==> src/rtl/fetch_pkg.sv <==
// Shared types and helpers for the multi-cycle fetch/PC sequencer.
package fetch_pkg;

  typedef enum logic [1:0] {
    FETCH = 2'd0,
    EXEC  = 2'd1,
    HALT  = 2'd2
  } fetch_state_t;

  localparam int PC_STEP_DEFAULT    = 4;
  localparam int MIN_PHASES_DEFAULT = 4;
  localparam int PC_STEP_LOG2       = $clog2(PC_STEP_DEFAULT);
  localparam int PHASE_LAST         = MIN_PHASES_DEFAULT - 1;

  // Parameter-dependent forms for modules that override the defaults
  function automatic int pc_step_log2(input int step);
    return $clog2(step);
  endfunction

  function automatic int phase_last(input int min_phases);
    return min_phases - 1;
  endfunction

endpackage

==> src/rtl/fetch_unit_pc_next_calc.sv <==
// Next-PC selection (sequential / relative / absolute) and alignment check.
import fetch_pkg::*;

module pc_next_calc #(
  parameter int WORDSIZE = 64,
  parameter int PC_STEP  = 4
) (
  input  logic [WORDSIZE-1:0] pc,
  input  logic                redirect_en,
  input  logic                redirect_abs,
  input  logic [WORDSIZE-1:0] redirect_value,
  output logic [WORDSIZE-1:0] pc_next,
  output logic                misaligned
);

  localparam int STEP_LOG2 = pc_step_log2(PC_STEP);

  always_comb begin
    pc_next = pc + WORDSIZE'(PC_STEP);
    if (redirect_en) begin
      if (redirect_abs) pc_next = redirect_value;
      else              pc_next = pc + redirect_value;
    end
  end

  // A byte-granular step has no alignment constraint
  generate
    if (STEP_LOG2 == 0) begin : g_no_check
      assign misaligned = 1'b0;
    end else begin : g_check
      assign misaligned = |pc_next[STEP_LOG2-1:0];
    end
  endgenerate

endmodule

==> src/rtl/fetch_unit.sv <==
// Multi-cycle fetch/PC sequencer: req/ack fetch, N execute phases, PC update at retire.
import fetch_pkg::*;

module fetch_unit #(
  parameter int              WORDSIZE         = 64,
  parameter int              INSTRUCTION_SIZE = 32,
  parameter int              i_addr_bits      = 6,
  parameter int              PC_STEP          = 4,
  parameter int              MIN_PHASES       = 4,
  parameter logic [WORDSIZE-1:0] RESET_PC     = '0
) (
  input  logic                        clk,
  input  logic                        rst_n,
  input  logic                        stall,
  input  logic                        redirect_en,
  input  logic                        redirect_abs,
  input  logic [WORDSIZE-1:0]         redirect_value,
  output logic                        i_mem_req,
  output logic [i_addr_bits-1:0]      i_mem_addr,
  input  logic                        i_mem_ack,
  input  logic [INSTRUCTION_SIZE-1:0] i_mem_data,
  output logic [INSTRUCTION_SIZE-1:0] instr,
  output logic                        instr_valid,
  output logic [WORDSIZE-1:0]         pc,
  output logic [2:0]                  phase,
  output logic                        retire,
  output logic                        misaligned
);

  localparam int         STEP_LOG2 = pc_step_log2(PC_STEP);
  localparam logic [2:0] LAST_PH   = 3'(phase_last(MIN_PHASES));

  fetch_state_t                state_reg, state_next;
  logic [WORDSIZE-1:0]         pc_reg, pc_next;
  logic [INSTRUCTION_SIZE-1:0] instr_reg, instr_next;
  logic [2:0]                  phase_reg, phase_next;
  logic                        mis_reg, mis_next;
  logic [WORDSIZE-1:0]         pc_calc;
  logic                        pc_calc_mis;

  pc_next_calc #(
    .WORDSIZE (WORDSIZE),
    .PC_STEP  (PC_STEP)
  ) u_pc_next_calc (
    .pc             (pc_reg),
    .redirect_en    (redirect_en),
    .redirect_abs   (redirect_abs),
    .redirect_value (redirect_value),
    .pc_next        (pc_calc),
    .misaligned     (pc_calc_mis)
  );

  always_ff @(posedge clk or negedge rst_n) begin
    if (!rst_n) begin
      state_reg <= FETCH;
      pc_reg    <= RESET_PC;
      instr_reg <= '0;
      phase_reg <= '0;
      mis_reg   <= 1'b0;
    end else begin
      state_reg <= state_next;
      pc_reg    <= pc_next;
      instr_reg <= instr_next;
      phase_reg <= phase_next;
      mis_reg   <= mis_next;
    end
  end

  always_comb begin
    state_next = state_reg;
    pc_next    = pc_reg;
    instr_next = instr_reg;
    phase_next = phase_reg;
    mis_next   = mis_reg;
    retire     = 1'b0;
    case (state_reg)
      FETCH: begin
        if (i_mem_ack) begin
          instr_next = i_mem_data;
          phase_next = 3'd1;
          state_next = EXEC;
        end
      end
      EXEC: begin
        if (phase_reg == LAST_PH) begin
          if (!stall) begin
            retire     = 1'b1;
            pc_next    = pc_calc;
            phase_next = 3'd0;
            // The faulting target is still latched into pc for debug
            if (pc_calc_mis) begin
              mis_next   = 1'b1;
              state_next = HALT;
            end else begin
              state_next = FETCH;
            end
          end
        end else begin
          phase_next = phase_reg + 3'd1;
        end
      end
      HALT:    state_next = HALT;
      default: state_next = FETCH;
    endcase
  end

  assign i_mem_req   = (state_reg == FETCH);
  assign instr_valid = (state_reg == EXEC);
  assign i_mem_addr  = pc_reg[STEP_LOG2+i_addr_bits-1:STEP_LOG2];
  assign instr       = instr_reg;
  assign pc          = pc_reg;
  assign phase       = phase_reg;
  assign misaligned  = mis_reg;

endmodule

==> config.mk <==
export PLATFORM = ihp-sg13g2
export DESIGN_NAME = fetch_unit
export DESIGN_NICKNAME = d
export VERILOG_FILES = /design/src/rtl/fetch_pkg.sv /design/src/rtl/fetch_unit_pc_next_calc.sv /design/src/rtl/fetch_unit.sv
export SDC_FILE = /design/constraint.sdc
export NUM_CORES = 1
export LEC_CHECK = 0
export ABC_AREA = 1
export CORE_MARGIN = 25
export CORE_UTILIZATION = 60
export CTS_BUF_LIST = sg13g2_buf_8
export CTS_CLUSTER_SIZE = 6
export DETAILED_ROUTE_END_ITERATION = 7
export DONT_BUFFER_PORTS = 1
export PLACE_DENSITY = 0.82
export SLEW_MARGIN = 20
export SYNTH_ARGS = -nofsm -noshare
export SYNTH_HDL_FRONTEND = slang
export SYNTH_SLANG_ARGS = --single-unit
==> constraint.sdc <==
create_clock -name clk -period 3.4 [get_ports clk]
set_input_delay 0.51 -clock clk [delete_from_list [all_inputs] [get_ports clk]]
set_output_delay 0.51 -clock clk [all_outputs]
set_load 0.005 [all_outputs]
Word-level counts from Yosys, hierarchy flattened
Cells that the tools add are included.

cells by class
  shift operators = 0
  equal/unequal tests = 7
  divide/modulo/power cells = 0
  order comparisons = 0
  $mul = 0
  reduce and logical (&&, ||, !) cells = 8
  bitwise logic cells = 1
  add/subtract/negate cells = 3
  multiplexer cells = 14

operators by type and width
  kind                   count
  $mux 64                2
  $add 64x3->64 const B  1
  $add 64x64->64         1
  $mux 3                 3
  $reduce_and 3->1       3
  $mux 2                 4
  $pmux 2 s3             1
  $pmux 3 s2             1
  $ne 2x1->1 const B     2
  $reduce_and 4->1       1
  $add 3x1->3 const B    1
  $eq 3x2->1 const B     1
  $mux 1                 3
  $ne 3x3->1 const B     1
  $eq 2x1->1 const B     1
  $eq 2x2->1 const B     1
  $logic_not 2->1        1
  $ne 2x2->1 const B     1
  $reduce_and 2->1       1
  $reduce_bool 2->1      1
  $reduce_or 2->1        1
  $not 1->1              1

word-level totals
  memory bits (writable) = 0
  output and inout bits = 109
  latch bits = 0
  word-level logic and storage cells = 38
  memories kept = 0
  flip-flop bits (word level) = 102
  memory bits (read-only) = 0
  input port bits = 102

Logic depth before layout (Yosys ltp)
Gate-level depths: netlist of the first run.

  depth in word-level cells = 8
  depth in mapped cells = 44
  mapped depth without buffers = 43

Cells and area by module
From an unflattened synthesis of the first run, not the netlist that was laid out.

second synthesis, totals
  cell total of the unflattened synthesis = 1499
  area total of the unflattened synthesis = 16937.2 um^2

by module, submodules not included
  module        instances  area an instance (um^2)  cells each  seq. area each (um^2)
  pc_next_calc  1          9389.3                   1112        0.0
  fetch_unit    1          7547.9                   387         4996.9

Least setup slack after synthesis of the first run
OpenSTA, ideal clock, no wires.

  path type = register -> register
  start = reg pc_reg[2] (netlist: pc[2])
  end = reg pc_reg[47] (netlist: pc[47])
  stages on the path, launching flop included = 35
  path buffers = 1
  setup slack = -88 ps
  data required time = 3272 ps
  library setup time = 128 ps
  arrival time = 3360 ps
  period minus slack after synthesis = 3488 ps
  cells stage by stage = dfrbpq_1 buf_8 nand2_2 nor3_2 nand2_2 nor3_2 nand2_2 nor3_2 nand3_1 nor2_2 nand2_2 inv_2 nand2_2 nor2_2 nand2_2 nor3_2 nand3_1 nor4_2 nand3_1 nor3_2 nand2_2 nor2_2 nand3_1 nor2_2 nand4_1 nor2_2 nand2_2 inv_2 nand3_1 nor2_2 nand3_1 nor3_2 a21oi_1 o21ai_1 a22oi_1

on the way
  cells in the longest elaborated chain, start to end = 3
  elaborated cells on any way between the ends = 4
  classes of those cells = add/sub: 2; mux: 2

RTL lines
  item                    line                           text
  start, declared         fetch_unit.sv:34               logic [WORDSIZE-1:0] pc_reg, pc_next;
  start signal, assigned  fetch_unit.sv:62               pc_reg <= pc_next;
  $add 64x64->64          fetch_unit_pc_next_calc.sv:22  else pc_next = pc + redirect_value;
  $mux 64                 fetch_unit_pc_next_calc.sv:21  if (redirect_abs) pc_next = redirect_value;
  $mux 64 (*)             fetch_unit_pc_next_calc.sv:20  if (redirect_en) begin

Every way passes the cells marked *; elsewhere a longest branch is shown, timed or not.
A chain may end at the register's enable or synchronous reset.

Worst setup path in the final report of the first run
  start = reg pc_reg[2] (netlist: pc[2])
  end = reg pc_reg[60] (netlist: pc[60])

Same word-level chain as after synthesis.

==> flow_summary.json, run 1 <==
{
  "p_sw_w": 0.002375,
  "synth.top_cell.area_share": 0.3078,
  "syn_to_final_growth_pct": 8.617,
  "cts.path.max_buffers": 2,
  "ant_diodes": 0,
  "crit_path_frequent_cell": "nand2_2",
  "insertion_delay_ns": 0.24,
  "floorplan.rows": 43,
  "die-area_um2": 46010,
  "max_fanout_violation_count": 1,
  "failed_checks": "max-fanout violations, negative setup slack",
  "largest_register_ffs": 64,
  "switching_share": 0.3883,
  "number_of_antenna_violations_at_the_first_check_in_global_routing": 0,
  "hold_viol": 0,
  "drc": 0,
  "synth_sequential_area_ratio": 0.3078,
  "grt_pass1_wl_um": 62120,
  "maxSlewViolCount": 0,
  "seq_power_share": 0.461,
  "metal4_length_um": 2420,
  "dr.first_iter.drc_count": 761,
  "worst_hold_path_cell_count": 1,
  "buffer_ports.inserted": 0,
  "core-area_um2": 26600,
  "gp_routability_congestion": 0.6262,
  "cpPeakStageDelay_ns": 0.19,
  "setup-violations-final": 4,
  "drt-total-wl_um": 40940,
  "critical_path.startpoint_type": "register",
  "syn_area_per_cell_um2": 11.54,
  "holdPathEnd": "state_reg[1]",
  "cts_hold_repair.buffers": 0,
  "cts_tree": "done",
  "die_w_um": 214.5,
  "power.share.combinational": 0.422,
  "worst-endpoint-required_ns": 3.51,
  "critical_path.reg2reg.startpoint": "pc[2]",
  "cts-buffers-inserted": 17,
  "clock-sinks": 102,
  "final_design_area_no_fill_um2": 17630,
  "cts.htree.levels": 4,
  "layout-drive-gt1-share": 0.06654,
  "run_status": "complete, but fails checks",
  "power.internal_w": 0.003741,
  "synthDominantAreaCellType": "dfrbpq_1",
  "layout.cells.most_common": "inv_1",
  "detailedPlacementHpwl_um": 33090,
  "route.antenna.remaining_nets": 0,
  "ys_ff_latch": 102,
  "wl_per_cell_um": 26.70,
  "dr.pass1.iters": 5,
  "rsz0062_at_grt": "true",
  "avgViaCountPerCell": 6.406,
  "timing.critical_path.slowest_stage_cell": "dfrbpq_2",
  "synth.yosys.warnings": 1,
  "postSynthCellCount": 1407,
  "worst_pin_slew_ns": 0.3452,
  "path_max_fanout": 5,
  "tapcell.inserted": 0,
  "cts_root_buffer": "buf_8",
  "groute.usage.overall": 0.1163,
  "metal2_length_um": 20040,
  "rrSetupSlack_ns": -0.03,
  "clock.fmax_mhz": 291.5,
  "chipHeight_um": 214.5,
  "worstHoldStart": "state_reg[0]",
  "overflow": 0,
  "dpl-instance-area_um2": 16770,
  "slew_headroom": 0.8623,
  "final_min_period_ns": 3.431,
  "synth_nets": 1509,
  "timing.final.crit_share": 1.009,
  "irDropWorstVdd_uv": 4823,
  "r2r_end": "pc[60]",
  "hp-class": "reg2reg",
  "power.density_cell_area_nw_per_um2": 346.9,
  "final_critical_path_setup_slack_ns": -0.03087,
  "worst-endpoint-arrival_ns": 3.54,
  "r2r.worst_path.cells": 30,
  "setup.worst_path.class": "reg2reg",
  "clock_power_share": 0.117,
  "max_capacitance_violation_total": 0,
  "io_pins": 211,
  "syn_std_cell_area_um2": 16240,
  "synth_top_cells_by_area": "dfrbpq_1 (31%), nand2_1 (10%), nor2_1 (9.3%)",
  "floorplan.initialDensity": 0.6102,
  "final_cell_mix": "inv_1 (236), nor2_1 (203), nand2_1 (202)",
  "grt_max_degree": 103,
  "power.leakage_nw": 620.2,
  "fin_nets": 1622,
  "fin_skew_ns": 0.008960,
  "routed-wl-metal3_um": 18450,
  "number_of_distinct_library_cells_after_synthesis": 29,
  "worst_setup_hold_path_clk_slew_ns": 0.04,
  "grt_pass1_vias": 9269,
  "finalSetupTns_ns": -0.1029,
  "cp-end-kind": "register",
  "num_vias": 9820
}
## final cells by class
type	count	area (um2)
Multi-Input combinational cell	1026	9818
Fill cell	1488	8970
Sequential cell	102	5002
Inverter	224	1225
Timing Repair Buffer	149	1107
Clock buffer	17	401.0
Clock inverter	15	81.65
## layer usage
metal   part of all wire  track usage
Metal2              0.49       0.2854
Metal5           0.00071            0
Metal3              0.45       0.1882
Metal4             0.059     0.002025
## critical path: cells and delay by family (launching register included)
family / cells / cell delay, ns
simple gates: 22 / 2.32
buf+inv: 5 / 0.43
compound gates: 3 / 0.38
flops: 1 / 0.19
## Yosys cell counts (all sizes together)
| cell type | count |
|---|---|
| a21o | 5 |
| nand2 | 237 |
| xor2 | 3 |
| xnor2 | 38 |
| buf | 55 |
| a21oi | 129 |
| nor4 | 12 |
| a221oi | 51 |
| nand4 | 5 |
| nor2b | 35 |
| nor3 | 33 |
| nand2b | 23 |
| nand3 | 58 |
| o21ai | 58 |
| mux2 | 32 |
| a22oi | 71 |
| nand3b | 7 |
| dfrbpq | 102 |
| inv | 224 |
| nor2 | 214 |
| and2 | 14 |
| and3 | 1 |
## how the worst max path moves through the flow
stage / start / end / cells after the start
finish: pc[2] / pc[60] / 30
global route: pc[2] / pc[47] / 34
CTS: pc[3] / pc[47] / 34
detailed placement: redirect_value[0] / pc[61] / 39
global placement: redirect_value[0] / pc[61] / 39
floorplan: pc[2] / pc[47] / 34
## kinds of logic (layout without fill, tap and decap cells)
kind of cell | count (synthesis) | in the layout | share of synthesized area
buffers and inverters | 279 | 405 | 0.1014
flip-flops | 102 | 102 | 0.3078
XOR/XNOR | 41 | 41 | 0.03666
multiplexers | 32 | 32 | 0.03577
AO/OA/AOI/OAI | 314 | 314 | 0.2015
AND/OR/NAND/NOR | 639 | 639 | 0.3169
## power by group through the flow
| stage | sequential [W] | clock [W] | combinational (W) |
|---|---|---|---|
| after floorplan | 0.00261 | 0 | 0.00197 |
| after global placement | 0.00283 | 0 | 0.00238 |
| after detailed placement | 0.00285 | 0 | 0.00245 |
| after CTS | 0.00283 | 0.000723 | 0.00248 |
| after global routing | 0.00289 | 0.000771 | 0.00292 |
| final | 0.00282 | 0.000714 | 0.00258 |
## per-stage QoR
step | worst slack [ns] | power (W) | hold slack [ns] | utilization | std cells
CTS | 0.003383 | 0.006031 | 0.2978 | 0.6495 | 1516
finish | -0.03087 | 0.006117 | 0.2951 | 0.6628 | 1533
detailed placement | -0.05326 | 0.005302 | 0.2876 | 0.6302 | 1482
global route | -0.3665 | 0.006581 | 0.3174 | 0.6628 | 1533
global placement | 0.01652 | 0.005211 | 0.2788 | 0.6302 | 1482
floorplan | -0.06641 | 0.004582 | 0.2635 | - | 1407
## timing repair
action                     in CTS  in global routing
setup buffers                   2                 30
resized for setup               2                 54
setup endpoints to repair       5                 20
hold endpoints to repair        0                  0
pin swaps                       1                 32
Note: power is estimated with default switching activity, not from simulation.
==> run 2, diff against run 1 <==
- SKIP_LAST_GASP: unset -> 1
==> run 2 against run 1 <==
  * Worst setup slack gained 0.0075 ns
  * Flip-flop and latch count did not move
  * Non-clock buffer count is the same
  * Combinational power is essentially flat
  * Clock-buffer cell count unchanged
  * Critical endpoint unchanged
  * Largest power group unchanged
  * Clock power about the same
  * Cell count did not move
  * The flow still finishes with violations (max-fanout violations, negative setup slack)
  * Sequential power is essentially flat
  * Routed wire length barely moved
==> flow_summary.json, run 2 (synthesized netlist as in run 1, its figures left out) <==
{
  "max_capacitance_violation_total": 0,
  "cpPeakStageDelay_ns": 0.19,
  "tapcell.inserted": 0,
  "power.internal_w": 0.003741,
  "r2r.worst_path.cells": 30,
  "final_cell_mix": "inv_1 (236), nor2_1 (203), nand2_1 (202)",
  "multiInputGateArea_um2": 9810,
  "detailedPlacementHpwl_um": 33090,
  "seq_power_share": 0.461,
  "avgViaCountPerCell": 6.379,
  "core-area_um2": 26600,
  "grt_pass1_vias": 9269,
  "cts_hold_repair.buffers": 0,
  "switching_share": 0.3887,
  "p_sw_w": 0.002379,
  "irDropWorstVdd_uv": 4774,
  "place.detailed.instances": 1482,
  "failed_checks": "max-fanout violations, negative setup slack",
  "overflow": 0,
  "syn_to_final_growth_pct": 8.561,
  "hold_viol": 0,
  "path_delay_family": "simple AND/OR/NAND/NOR gates",
  "final_cell_count_no_fill": 1533,
  "routed-wl-metal3_um": 18450,
  "clock-sinks": 102,
  "ant_diodes": 0,
  "wl_per_cell_um": 26.71,
  "max_fanout_violation_count": 1,
  "final_design_area_no_fill_um2": 17630,
  "route.antenna.remaining_nets": 0,
  "finalSetupTns_ns": -0.07704,
  "io_pins": 211,
  "floorplan.initialDensity": 0.6102,
  "fin_nets": 1622,
  "grt_pass1_wl_um": 62120,
  "layout.area.seq_um2": 5002,
  "run_status": "complete, but fails checks",
  "cts.path.max_buffers": 2,
  "cts_tree": "done",
  "die_w_um": 214.5,
  "worst_hold_path_cell_count": 1,
  "hp-class": "reg2reg",
  "setup-violations-final": 4,
  "insertion_delay_ns": 0.24,
  "chipHeight_um": 214.5,
  "setup.worst_path.class": "reg2reg",
  "metal2_length_um": 20250,
  "power.share.combinational": 0.422,
  "power.density_cell_area_nw_per_um2": 347.2,
  "die-area_um2": 46010,
  "num_vias": 9779,
  "cts_root_buffer": "buf_8",
  "path_max_fanout": 5,
  "timing.critical_path.slowest_stage_cell": "dfrbpq_2",
  "final_min_period_ns": 3.423,
  "timing.final.crit_share": 1.007,
  "fin_skew_ns": 0.009492,
  "drt-total-wl_um": 40940,
  "maxSlewViolCount": 0,
  "dr.first_iter.drc_count": 756,
  "critical_path.startpoint_type": "register",
  "dr.pass1.iters": 4,
  "grt_max_degree": 103,
  "metal4_length_um": 2200,
  "buffer_ports.inserted": 0,
  "worst-endpoint-required_ns": 3.51,
  "detailedPlace.worstSlack_ns": -0.05326,
  "slew_headroom": 0.8619,
  "gp_routability_congestion": 0.6262,
  "floorplan.rows": 43,
  "groute.usage.overall": 0.1163,
  "final_critical_path_setup_slack_ns": -0.02341,
  "clock_power_share": 0.117,
  "number_of_antenna_violations_at_the_first_check_in_global_routing": 0,
  "cp-end-kind": "register",
  "power.leakage_nw": 620.8,
  "drc": 0,
  "rsz0062_at_grt": "true",
  "layout.cells.most_common": "inv_1",
  "worst-endpoint-arrival_ns": 3.53,
  "worst_setup_hold_path_clk_slew_ns": 0.04,
  "dpl-instance-area_um2": 16770,
  "final.fill_count": 1488,
  "worstPathBufferInverterCount": 5,
  "crit_path_frequent_cell": "nand2_2",
  "crit_cells": 30,
  "cts.htree.levels": 4,
  "hold_ws_ns": 0.2952,
  "cts-buffers-inserted": 17,
  "largest_register_ffs": 64,
  "layout-drive-gt1-share": 0.06523,
  "clock.fmax_mhz": 292.1,
  "worst_pin_slew_ns": 0.3463
}
[run 2: power by group through the flow]
stage	Clock (W)	Combinational, W	Sequential, W
finish	0.000717	0.00258	0.00282
floorplan	0	0.00197	0.00261
detailed placement	0	0.00245	0.00285
global route	0.000771	0.00291	0.00289
CTS	0.000723	0.00248	0.00283
global placement	0	0.00238	0.00283
[run 2: path summary, 6_finish.rpt]
path	slack, ns	end	from
max	-0.02	pc[60]	pc[2]
min	0.30	state_reg[1]	state_reg[0]
max reg2reg	-0.02	pc[60]	pc[2]
min reg2reg	0.30	state_reg[1]	state_reg[0]
max in group asynchronous	2.96	pc[31]	rst_n
min in group asynchronous	0.38	pc[7]	rst_n
[run 2: timing repair]
item | CTS | global route
gates resized for setup | 2 | 52
setup buffers | 2 | 30
setup endpoints to repair | 5 | 20
pin swaps | 1 | 31
gates cloned | 0 | 0
[run 2: cell type report]
cell class | count | share of cell area
multi-input combinational | 1026 | 0.5566
timing repair buffer | 149 | 0.06269
inverter | 224 | 0.06949
clock inverter | 15 | 0.004632
clock buffer | 17 | 0.02275
sequential | 102 | 0.2838
[run 2: worst reg2reg max path, delay by kind of cell, from the launching register on]
kind	cells	stage delay (ns)
AND/OR/NAND/NOR	22	2.31
buffers and inverters	5	0.43
flip-flops	1	0.19
AO/OA/AOI/OAI	3	0.38
[run 2: stage by stage]
step	total power, W	utilization
after floorplan	0.004582	-
after global placement	0.005211	0.6302
after detailed placement	0.005302	0.6302
after CTS	0.006031	0.6495
after global routing	0.006579	0.6625
final	0.006120	0.6625
[run 2: routing by layer]
| metal | up-vias | global-route usage | part of all wire |
|---|---|---|---|
| Metal1 | 4975 | - | - |
| Metal4 | 11 | 0.002025 | 0.054 |
| Metal3 | 374 | 0.1882 | 0.45 |
| Metal2 | 4419 | 0.2854 | 0.49 |
| Metal5 | - | 0 | 0.0012 |
==> run 3, diff against run 2 <==
- CELL_PAD_IN_SITES_DETAIL_PLACEMENT: unset -> 0
- CELL_PAD_IN_SITES_GLOBAL_PLACEMENT: unset -> 1
- CORE_UTILIZATION: 60 -> 44
==> run 3 against run 2 <==
  * The flow still finishes with violations (max-fanout violations, negative setup slack)
  * Maximum frequency fell by 9.0%
  * Critical path depth increased by 16
  * Power is 1.5% higher
  * Clock power rose by 4.6%
  * Sequential power about the same
  * Cell count is 6.2% higher
  * Design area up 4.5%
  * Clock skew increased by 0.0035 ns
  * Global-route usage down 2.0 points
  * Clock-buffer cell count stayed put
  * Combinational power increased by 4%
  * Worst setup slack lost 0.34 ns
==> flow_summary.json, run 3 (synthesized netlist as in run 1, its figures left out) <==
{
  "run_status": "complete, but fails checks",
  "failed_checks": "max-fanout violations, negative setup slack",
  "num_vias": 10110,
  "layout-drive-gt1-share": 0.07002,
  "setup-violations-final": 11,
  "grt_pass1_vias": 9657,
  "power.share.combinational": 0.431,
  "overflow": 0,
  "clock-sinks": 102,
  "dr.pass1.iters": 4,
  "drt-total-wl_um": 44560,
  "slew_headroom": 0.8425,
  "die_w_um": 242.1,
  "drc": 0,
  "fin_nets": 1717,
  "irDropWorstVdd_uv": 5995,
  "io_pins": 211,
  "floorplan.rows": 50,
  "final_design_area_no_fill_um2": 18420,
  "crit_path_frequent_cell": "buf_1",
  "maxSlewViolCount": 0,
  "worst_setup_hold_path_clk_slew_ns": 0.04,
  "route.antenna.remaining_nets": 0,
  "max_fanout_violation_count": 1,
  "holdPathEnd": "state_reg[1]",
  "final_critical_path_setup_slack_ns": -0.3638,
  "final_min_period_ns": 3.764,
  "power.density_cell_area_nw_per_um2": 337.4,
  "grt_max_degree": 103,
  "number_of_antenna_violations_at_the_first_check_in_global_routing": 0,
  "r2r.worst_path.cells": 46,
  "cts.path.max_buffers": 2,
  "floorplan.initialDensity": 0.4485,
  "timing.critical_path.slowest_stage_cell": "dfrbpq_1",
  "layout.cells.most_common": "inv_1",
  "cts_hold_repair.buffers": 0,
  "rsz0062_at_grt": "true",
  "avgViaCountPerCell": 6.211,
  "worstPathBufferInverterCount": 32,
  "fin_skew_ns": 0.01296,
  "power.leakage_nw": 1168,
  "ant_diodes": 0,
  "path_delay_family": "buffers and inverters",
  "hold_ws_ns": 0.3098,
  "buffer_ports.inserted": 0,
  "final.fill_count": 2263,
  "worst_hold_path_cell_count": 1,
  "cts.htree.levels": 4,
  "cts_tree": "done",
  "hp-class": "reg2reg",
  "worst_pin_slew_ns": 0.3948,
  "path_max_fanout": 3,
  "r2r_end": "pc[18]",
  "largest_register_ffs": 64,
  "critical_path.startpoint_type": "register",
  "setup.worst_path.class": "reg2reg",
  "switching_share": 0.3933,
  "critical_path.reg2reg.startpoint": "pc[3]",
  "worstHoldStart": "state_reg[0]",
  "p_sw_w": 0.002444,
  "clock_power_share": 0.121,
  "max_capacitance_violation_total": 0,
  "chipHeight_um": 242.1,
  "cpPeakStageDelay_ns": 0.19,
  "rrSetupSlack_ns": -0.36,
  "hold_viol": 0,
  "groute.usage.overall": 0.09639,
  "worstSetupStartpoint": "pc[3]",
  "cp-end-kind": "register",
  "grt_pass1_wl_um": 65390,
  "tapcell.inserted": 0,
  "insertion_delay_ns": 0.24,
  "core-area_um2": 36200,
  "cts_root_buffer": "buf_8",
  "die-area_um2": 58610,
  "syn_to_final_growth_pct": 13.43,
  "dpl-instance-area_um2": 16870,
  "power.internal_w": 0.003769,
  "worst-endpoint-arrival_ns": 3.88,
  "clock.fmax_mhz": 265.7,
  "worst-endpoint-required_ns": 3.52,
  "detailedPlacementHpwl_um": 34630,
  "wl_per_cell_um": 27.37,
  "seq_power_share": 0.448,
  "gp_routability_congestion": 0.5689,
  "cts-buffers-inserted": 17,
  "timing.final.crit_share": 1.107,
  "dr.first_iter.drc_count": 598,
  "final_cell_mix": "inv_1 (235), buf_1 (228), nand2_1 (203)"
}
-- run 3: cell types whose count changed in the layout (fill, tap and decap cells not counted), moves of 3 or more --
cell / before / now
buf_1: 139 / 228
buf_2: 9 / 14
nor3_1: 22 / 19
nor3_2: 11 / 14
nor4_1: 8 / 5
nor4_2: 4 / 7
-- run 3: stage by stage --
step	setup WS (ns)	setup TNS [ns]	power [W]	util	cells
6_report	-0.3638	-1.666	0.006214	0.5088	1628
5_1_grt	-0.6120	-5.781	0.006695	0.5088	1628
4_1_cts	-0.002796	-0.003423	0.006125	0.4879	1565
3_5_place_dp	-0.1636	-0.9928	0.005347	0.4660	1496
3_3_place_gp	-0.06394	-0.1445	0.005305	0.4660	1496
2_1_floorplan	-0.06641	-0.1204	0.004582	-	1407
-- run 3: repair_timing --
| item | CTS | global route |
|---|---|---|
| pin swaps | 5 | 41 |
| resized for setup | 6 | 62 |
| setup endpoints to repair | 7 | 23 |
| setup buffers | 37 | 74 |
-- run 3: how the worst max path moves through the flow --
stage	to	slack (ns)	cells after the start
floorplan	pc[47]	-0.07	34
global placement	pc[60]	-0.06	31
detailed placement	pc[62]	-0.16	42
CTS	pc[47]	-0.003	33
global route	pc[18]	-0.61	46
finish	pc[18]	-0.36	46
-- run 3: per-layer routing --
| layer | global-route usage | wire length [um] | vias up |
|---|---|---|---|
| Metal1 | - | - | 5167 |
| Metal2 | 0.2296 | 22210 | 4647 |
| Metal3 | 0.1615 | 20380 | 291 |
| Metal4 | 0.001263 | 1917 | 7 |
| Metal5 | 0 | 56 | - |
-- run 3: area by class of cell --
class                           instances  area (um2)  share of cell area
Clock buffer                           17       401.0             0.02177
Inverter                              224        1227             0.06660
Timing Repair Buffer                  244        1829             0.09931
Sequential cell                       102        4999              0.2714
Multi-Input combinational cell       1026        9879              0.5365
Clock inverter                         15       81.65            0.004433
-- run 3: power by group through the flow --
stage,logic (W),clock network [W],registers [W]
2_1_floorplan,0.00197,0,0.00261
3_3_place_gp,0.00249,0,0.00281
3_5_place_dp,0.00252,0,0.00282
4_1_cts,0.00256,0.000766,0.00280
5_1_grt,0.00302,0.000817,0.00286
6_report,0.00268,0.000750,0.00279
